### config.mk
export PLATFORM = ihp-sg13g2
export DESIGN_NAME = reg_select_seq
export DESIGN_NICKNAME = d
export VERILOG_FILES = /design/src/rtl/reg_select_seq.sv
export SDC_FILE = /design/constraint.sdc
export NUM_CORES = 1
export LEC_CHECK = 0
export BUFFER_PORTS_ARGS = -buffer_cell sg13g2_buf_2
export CAP_MARGIN = 20
export CORE_MARGIN = 20
export CORE_UTILIZATION = 50
export CTS_BUF_LIST = sg13g2_buf_4 sg13g2_buf_8
export DETAILED_ROUTE_END_ITERATION = 12
export PLACE_DENSITY = 0.94
export SLEW_MARGIN = 20
export SYNTH_ARGS = -nofsm -noshare
export SYNTH_HDL_FRONTEND = slang
export SYNTH_SLANG_ARGS = --single-unit
export TNS_END_PERCENT = 30
### constraint.sdc
create_clock -name clock -period 1.55 [get_ports clock]
set_input_delay 0 -clock clock [delete_from_list [all_inputs] [get_ports clock]]
set_output_delay 0 -clock clock [all_outputs]
set_load 0.02 [all_outputs]
### src/rtl/reg_select_seq.sv
// Register-select logic for a single-bus datapath: decodes IR fields into one-hot
// register enables, either from manual gra/grb/grc controls or an auto read-read-write sequence.
module reg_select_seq #(
   parameter int NUM_REGS = 16,
   parameter int IDX_W    = $clog2(NUM_REGS),
   parameter int RA_LSB   = 23,
   parameter int RB_LSB   = 19,
   parameter int RC_LSB   = 15,
   parameter int C_W      = 19,
   parameter int OPC_W    = 5
) (
   input  logic                clock,
   input  logic                clear,
   input  logic [31:0]         ir_in,
   input  logic                ir_load,
   input  logic                gra,
   input  logic                grb,
   input  logic                grc,
   input  logic                rin,
   input  logic                rout,
   input  logic                baout,
   input  logic                start,
   input  logic                use_rc,
   output logic [NUM_REGS-1:0] r_in,
   output logic [NUM_REGS-1:0] r_out,
   output logic                ba_zero,
   output logic [OPC_W-1:0]    opcode,
   output logic [31:0]         c_sext,
   output logic [31:0]         ir_q,
   output logic                busy,
   output logic                done
);

   typedef enum logic [1:0] {IDLE, RD_B, RD_C, WR_A} state_t;

   state_t              state_q, state_d;
   logic                use_rc_q, use_rc_d;
   logic [31:0]         ir_d;
   logic [IDX_W-1:0]    ra_idx, rb_idx, rc_idx, sel_idx;
   logic [NUM_REGS-1:0] dec;

   assign ra_idx = ir_q[RA_LSB +: IDX_W];
   assign rb_idx = ir_q[RB_LSB +: IDX_W];
   assign rc_idx = ir_q[RC_LSB +: IDX_W];
   assign opcode = ir_q[31 -: OPC_W];
   assign c_sext = {{(32-C_W){ir_q[C_W-1]}}, ir_q[C_W-1:0]};

   always_ff @(posedge clock) begin
      if (clear) begin
         state_q  <= IDLE;
         use_rc_q <= 1'b0;
         ir_q     <= '0;
      end else begin
         state_q  <= state_d;
         use_rc_q <= use_rc_d;
         ir_q     <= ir_d;
      end
   end

   // IR and use_rc only change in IDLE, so the sequence sees stable fields.
   always_comb begin
      state_d  = state_q;
      use_rc_d = use_rc_q;
      ir_d     = ir_q;
      case (state_q)
         IDLE: begin
            if (ir_load) ir_d = ir_in;
            if (start) begin
               state_d  = RD_B;
               use_rc_d = use_rc;
            end
         end
         RD_B:    state_d = use_rc_q ? RD_C : WR_A;
         RD_C:    state_d = WR_A;
         WR_A:    state_d = IDLE;
         default: state_d = IDLE;
      endcase
   end

   always_comb begin
      sel_idx = '0;
      case (state_q)
         IDLE: begin
            if (gra)      sel_idx = ra_idx;
            else if (grb) sel_idx = rb_idx;
            else if (grc) sel_idx = rc_idx;
         end
         RD_B:    sel_idx = rb_idx;
         RD_C:    sel_idx = rc_idx;
         WR_A:    sel_idx = ra_idx;
         default: sel_idx = '0;
      endcase
   end

   for (genvar gi = 0; gi < NUM_REGS; gi++) begin : g_dec
      assign dec[gi] = (sel_idx == IDX_W'(gi));
   end

   always_comb begin
      r_in    = '0;
      r_out   = '0;
      ba_zero = 1'b0;
      busy    = (state_q != IDLE);
      done    = (state_q == WR_A);
      case (state_q)
         IDLE: begin
            if (rin) r_in = dec;
            // BAout on R0 means a constant zero on the bus, not a register drive.
            if (baout && sel_idx == '0) ba_zero = 1'b1;
            else if (rout || baout)     r_out   = dec;
         end
         RD_B, RD_C: r_out = dec;
         WR_A:       r_in  = dec;
         default:    r_in  = '0;
      endcase
   end

endmodule

==> key figures, run 1 <==
Setup path
  – Crit end category: output pin
  – WP data required: around 1.6 ns
  – CP Class: flip-flop to output pin
  – Crit path max fanout: 7
  – Worst path arrival time: approximately 1.5 ns
  – R2R Setup Slk: 0.32 ns
  – Worst Setup Start Kind: flip-flop

STA
  – Minimum period implied by the final worst setup slack: 1.47 ns
  – Setup-failing EPs final: 0
  – Worst-margin pin slew: 0.290 ns
  – Final worst-path cycle share: 94.9%
  – Clock skew: 0.00373 ns
  – Hold Slack: between 0.1 and 0.15 ns
  – Unrepaired setup endpoints after global routing: yes
  – Max Freq: 680 MHz
  – Max-slew violations: 0
  – Rel. slew slack: around nine tenths
  – Hold Fails Final Rpt: 0
  – Setup TNS: 0 ns
  – Max-fanout violation count: 0

Global route
  – GRT Overall Usage: about a tenth
  – Vias in the first global route: 2539
  – First-pass GRT wire length: 18500 um
  – Antenna violations before repair: 0
  – Largest net degree at the start of global routing: 9
  – Grt ovf: 0

Die
  – Die X: 128 um
  – Row count: 22
  – Initial core utilization: a little over half
  – Die ar.: 0.0165 mm2
  – I/O pin count: 147
  – Core box area: roughly 0.0073 mm2
  – TAP cells: 0
  – Chip height: ~130 um

Final layout
  – Antenna cell count: 0
  – Design area: roughly 0.006 mm2
  – Finished Core Util: between 80% and 90%
  – Layout Cells excl Fill: around 480
  – Ratio of cells with drive above 1 in the final layout: approximately 36%
  – Nets: 523
  – Synthesis-to-layout area growth: 53.8%

Synth
  – Unique masters post-synth: 35
  – Mapped Avg Cell Area: 13.9 um2
  – Synth Cell Area: 0.00390 mm2
  – Sequential-to-total area share from yosys stat: 44.0%
  – Ys Warns: 1
  – Synth Register Bits: 35
  – Synth Instances: 281

Power and ir drop
  – Pwr Density: 423 mW/mm2
  – Worst VDD drop: 0.00541 V
  – Leak Pwr: about 140 nW

Clock network
  – Clk Latency, worst-skew pair: 0.22 ns
  – TritonCTS sink count: 35
  – Clock Tree Root: buf_4
  – Clk slew on worst S/H paths: 0.04 ns
  – Clk buf depth: 2
  – H-tree levels: 3
  – CTS tree: built
  – Inserted Clock Buffers: 9

Route
  – WL Metal2: between 6000 and 7000 um
  – Vias/cell: 5.40
  – 1st-pass router iterations: 4
  – DR iter-0 viols: roughly 160
  – Metal4 wire length: ~400 um
  – Metal3 wire length: 5790 um
  – Post-Route WL: 12900 um
  – Vias: 2606
  – Post-DRT Antenna Nets: 0
  – WL per Instance: 26.7 um
  – DRC Markers: 0

Min path
  – Hold crit path type: input port to flip-flop

Place
  – Dpl cell area: 0.00518 mm2
  – Hpwl dp: 9120 um
  – I/O Buffers: 146
  – Placed cells: 428
  – GP Congestion: 0.577

Run
  – Number of max-cap violations: 0

Status
  – Outcome: finished clean
## worst max-delay path: stages (launching register included)
cell      delay, ns
dfrbpq_2       0.24
buf_1          0.14
nor2b_1        0.07
a22oi_1        0.08
and4_1         0.24
nand3b_1       0.21
nor4_2         0.13
buf_2          0.14
## registers in the layout (all words and copies together), names as in the netlist
name and flops:
ir_q 32, state_q 2, use_rc_q 1
## final timing paths
check             endpoint       start  cells after the start
setup / recovery   r_in[0]  state_q[0]                      7
hold / removal    ir_q[22]     ir_load                      4
setup reg to reg   ir_q[1]  state_q[1]                      6
hold reg to reg   use_rc_q    use_rc_q                      2
## layout make-up
| class | count | area, um2 |
|---|---|---|
| Timing Repair Buffer | 210 | 2130 |
| Multi-Input combinational cell | 185 | 1710 |
| Fill cell | 284 | 1310 |
| Inverter | 4 | 23.6 |
| Sequential cell | 35 | 1720 |
| Clock buffer | 9 | 131 |
| Tie cell | 35 | 254 |
| Clock inverter | 5 | 27.2 |
## metal layers
metal   vias to the layer above  GRT usage (%)  part of all wire [%]
Metal4                        0          0.261                   3.1
Metal1                     1286              -                     -
Metal5                        -              0                     0
Metal3                       76           15.7                    45
Metal2                     1244           27.0                    52
## kinds of logic after synthesis
logic type                share of synthesized area (%)
other                                             0.186
muxes                                              2.42
and+or+nand+nor                                    29.1
xor gates and xnor gates                          0.372
buffers and inverters                              12.6
AOI/OAI and AO/OA                                  11.4
DFF                                                44.0
## power by group
part | switching [W] | internal [W]
clock network | 0.000219 | 0.000222
registers | 0.0000499 | 0.00132
logic | 0.000421 | 0.000305
total | 0.000690 | 0.00185
## layout by cell type, fill, tap and decap left out, drive strengths merged, types with 4 or more instances in the layout
cell type	instances
buf	183
nand2	70
a21oi	38
dlygate4sd3	36
tiehi	35
dfrbpq	35
nor3	19
nor2	16
inv	9
and2	5
nand3b	5
or2	5
a221oi	4
## metrics by stage
| stage | total power [W] | setup slack (ns) |
|---|---|---|
| floorplan | 0.00179 | 0.331 |
| global placement | 0.00199 | 0.300 |
| detailed placement | 0.00201 | 0.233 |
| CTS | 0.00250 | 0.00842 |
| global route | 0.00264 | -0.0134 |
| finish | 0.00254 | 0.0794 |
## cell usage after synthesis, drive strengths merged
library cell | count | area, um2
xnor2 | 1 | 14.5
nor2b | 2 | 18.1
a21o | 1 | 12.7
nor4 | 2 | 32.7
or2 | 5 | 47.2
buf | 56 | 466
and4 | 2 | 29.0
and2 | 5 | 45.4
mux2 | 3 | 56.2
tiehi | 1 | 7.26
and3 | 1 | 12.7
or3 | 1 | 14.5
nand2b | 3 | 38.1
mux4 | 1 | 38.1
a221oi | 4 | 58.1
a22oi | 1 | 10.8
nand3 | 3 | 27.2
nand2 | 70 | 512
o21ai | 2 | 18.1
nor2 | 16 | 120
inv | 4 | 23.6
nor3 | 19 | 172
nand3b | 5 | 63.5
a21oi | 38 | 345
dfrbpq | 35 | 1710
## timing repair
| action | in CTS | in global routing |
|---|---|---|
| hold buffers | 36 | 0 |
| endpoints found under the setup margin | 7 | 30 |
| endpoints found under the hold margin | 34 | 0 |
| pin swaps | 0 | 2 |
| setup buffers | 0 | 5 |
| resized for setup | 2 | 5 |
(Power assumes the default switching activity.)
==> run 2, diff against run 1 <==
clock period = 1.81 ns   (was 1.55 ns; I/O delays follow)
==> run 2 against run 1 <==
Effect of this change: global-route usage is 0.21 points higher; die area stayed put; final area is 0.48% lower; sequential share of layout area is 0.079 points higher; clock power is 15% lower; critical path depth is 1 higher; highest routed layer unchanged.
==> key figures, run 2 (synthesized netlist as in run 1, its figures left out) <==
Global route
  – GRT Overall Usage: 10.6% (was 10.4%)
  – Antenna violations before repair: 0 (unchanged)
  – First-pass GRT wire length: 19000 um (was 18500 um)
  – Grt ovf: 0 (unchanged)
  – Vias in the first global route: 2557 (was 2539)
  – Largest net degree at the start of global routing: 9 (unchanged)

Clock network
  – TritonCTS sink count: 35 (unchanged)
  – Inserted Clock Buffers: 9 (unchanged)
  – H-tree levels: 3 (unchanged)
  – CTS tree: built (unchanged)
  – Clk Latency, worst-skew pair: 0.22 ns (about the same)
  – Clock Tree Root: buf_4 (unchanged)
  – Clk slew on worst S/H paths: 0.04 ns (about the same)
  – Clk buf depth: 2 (unchanged)

Final layout
  – Synthesis-to-layout area growth: 53.0% (was 53.8%)
  – Ratio of cells with drive above 1 in the final layout: 35.0% (was 35.8%)
  – Most frequent cells in the layout: buf_2, nand2_1, dlygate4sd3_1 (was buf_2, nand2_1, a21oi_1)
  – Largest register FFs: 32 (unchanged)
  – Leading cell type in the layout, fill and taps excluded: buf_2 (unchanged)
  – Top reg by flops: ir_q (unchanged)
  – Finished Core Util: 81.6% (was 82.0%)
  – Antenna cell count: 0 (unchanged)
  – Nets: 520 (was 523)
  – Regs by FF count: ir_q x32, state_q x2, use_rc_q x1 (unchanged)
  – Design area: 0.00596 mm2 (was 0.00599 mm2)

STA
  – Minimum period implied by the final worst setup slack: around 1.7 ns
  – Clock skew: 0.00463 ns (was 0.00373 ns)
  – Worst setup margin: 0.0851 ns (was 0.0794 ns)
  – Worst-margin pin slew: 0.409 ns (was 0.290 ns)
  – Setup-failing EPs final: 0 (unchanged)
  – Rel. slew slack: 83.7% (was 88.4%)
  – Max Freq: slightly below 600 MHz
  – Unrepaired setup endpoints after global routing: no (was yes)
  – Hold Fails Final Rpt: 0 (unchanged)
  – Max-slew violations: 0 (unchanged)
  – Max-fanout violation count: 0 (unchanged)
  – Final worst-path cycle share: between 90% and 100%
  – Setup TNS: 0 ns (unchanged)

Status
  – Outcome: finished clean (unchanged)

Place
  – GP Congestion: 0.574 (was 0.577)
  – I/O Buffers: 146 (unchanged)
  – Setup slack after placement: 0.383 ns (was 0.233 ns)
  – Hpwl dp: 9160 um (was 9120 um)
  – Dpl cell area: 0.00517 mm2 (was 0.00518 mm2)

Die
  – I/O pin count: 147 (unchanged)
  – Initial core utilization: 53.4% (unchanged)
  – Die ar.: 0.0165 mm2 (unchanged)
  – Die X: 128 um (unchanged)
  – TAP cells: 0 (unchanged)
  – Chip height: 128 um (unchanged)
  – Row count: 22 (unchanged)
  – Core box area: 0.00730 mm2 (unchanged)

Power and ir drop
  – Clock power frac: 17.3% (was 17.4%)
  – Worst VDD drop: 0.00510 V (was 0.00541 V)
  – Switching Share: 27.0% (was 27.2%)
  – P_int: 0.00158 W (was 0.00185 W)
  – Pwr Density: 362 mW/mm2 (was 423 mW/mm2)
  – Combinational Power Share: 28.5% (was 28.6%)
  – NetSw: 0.000582 W (was 0.000690 W)
  – Leak Pwr: 142 nW (was 135 nW)
  – Sequential power share: 54.1% (was 54.0%)

Route
  – DRC Markers: 0 (unchanged)
  – DR iter-0 viols: 190 (was 161)
  – Vias: 2609 (was 2606)
  – Post-Route WL: 12800 um (was 12900 um)
  – Metal3 wire length: 5670 um (was 5790 um)
  – WL per Instance: 26.6 um (was 26.7 um)
  – Post-DRT Antenna Nets: 0 (unchanged)
  – 1st-pass router iterations: 4 (unchanged)
  – WL Metal2: 6580 um (was 6700 um)
  – Metal4 wire length: 529 um (was 398 um)
  – Vias/cell: 5.44 (was 5.40)

Setup path
  – WP data required: 1.91 ns (was 1.55 ns)
  – RR Startpoint: state_q[1] (unchanged)
  – Crit path max fanout: 8 (was 7)
  – Worst Setup Start Kind: flip-flop (unchanged)
  – Crit path from: state_q[1] (was state_q[0])
  – CP Class: flip-flop to flip-flop (was flip-flop to output pin)
  – Crit end category: flip-flop (was output pin)
  – Worst path arrival time: 1.83 ns (was 1.47 ns)

Run
  – Number of max-cap violations: 0 (unchanged)

Min path
  – Hold crit path type: input port to flip-flop (unchanged)
  – Hold Path Origin: start (was ir_load)
run 2: cell types whose count changed in the layout (fill, tap and decap cells not counted), sizes merged:
cell	before	now
buf	183	177
dlygate4sd3	36	39
run 2: area by class of cell:
| class | instances | area [um2] |
|---|---|---|
| multi-input cells | 185 | 1690 |
| inverters | 4 | 23.6 |
| clock inverters | 5 | 27.2 |
| repair buffers | 207 | 2130 |
| clock buffers | 9 | 131 |
| flip-flops and latches | 35 | 1710 |
| tie cells | 35 | 254 |
| fillers | 260 | 1340 |
run 2: power by group through the flow:
| stage | registers, W | clock network, W | logic (W) |
|---|---|---|---|
| 2_1_floorplan | 0.00120 | 0 | 0.000335 |
| 3_3_place_gp | 0.00118 | 0 | 0.000528 |
| 3_5_place_dp | 0.00118 | 0 | 0.000542 |
| 4_1_cts | 0.00117 | 0.000377 | 0.000598 |
| 5_1_grt | 0.00118 | 0.000404 | 0.000663 |
| 6_report | 0.00117 | 0.000374 | 0.000617 |
run 2: critical path, stage by stage, from the launching register on:
cell,delay [ns]
dfrbpq_1,0.23
nor2_2,0.14
buf_1,0.15
and2_2,0.19
buf_2,0.15
buf_1,0.19
nand2_1,0.09
a21oi_1,0.07
dlygate4sd3_1,0.38
run 2: timing repair:
| item | in CTS | in global routing |
|---|---|---|
| setup buffers | 0 | 0 |
| endpoints found under the setup margin | 0 | 3 |
| resized for setup | 0 | 1 |
| endpoints found under the hold margin | 33 | 0 |
| hold buffers | 39 | 0 |
run 2: path summary, 6_finish.rpt:
check	cells after the start	endpoint	slack (ns)
setup / recovery	8	ir_q[27]	0.09
hold / removal	3	state_q[0]	0.03
setup reg to reg	8	ir_q[27]	0.09
hold reg to reg	2	ir_q[5]	0.32
run 2: layer usage:
| layer | vias to the layer above | track usage, % | share of wire (%) |
|---|---|---|---|
| Metal5 | - | 0 | 0 |
| Metal4 | 0 | 0.492 | 4.1 |
| Metal3 | 93 | 15.3 | 44 |
| Metal2 | 1231 | 28.4 | 51 |
| Metal1 | 1285 | - | - |
run 2: stage by stage:
step | total power, W | hold slack [ns] | std cells
after floorplan | 0.00153 | 0.103 | 315
after global placement | 0.00170 | 0.170 | 427
after detailed placement | 0.00172 | 0.173 | 427
after CTS | 0.00214 | 0.0103 | 480
after global routing | 0.00224 | 0.0102 | 480
final | 0.00216 | 0.0258 | 480
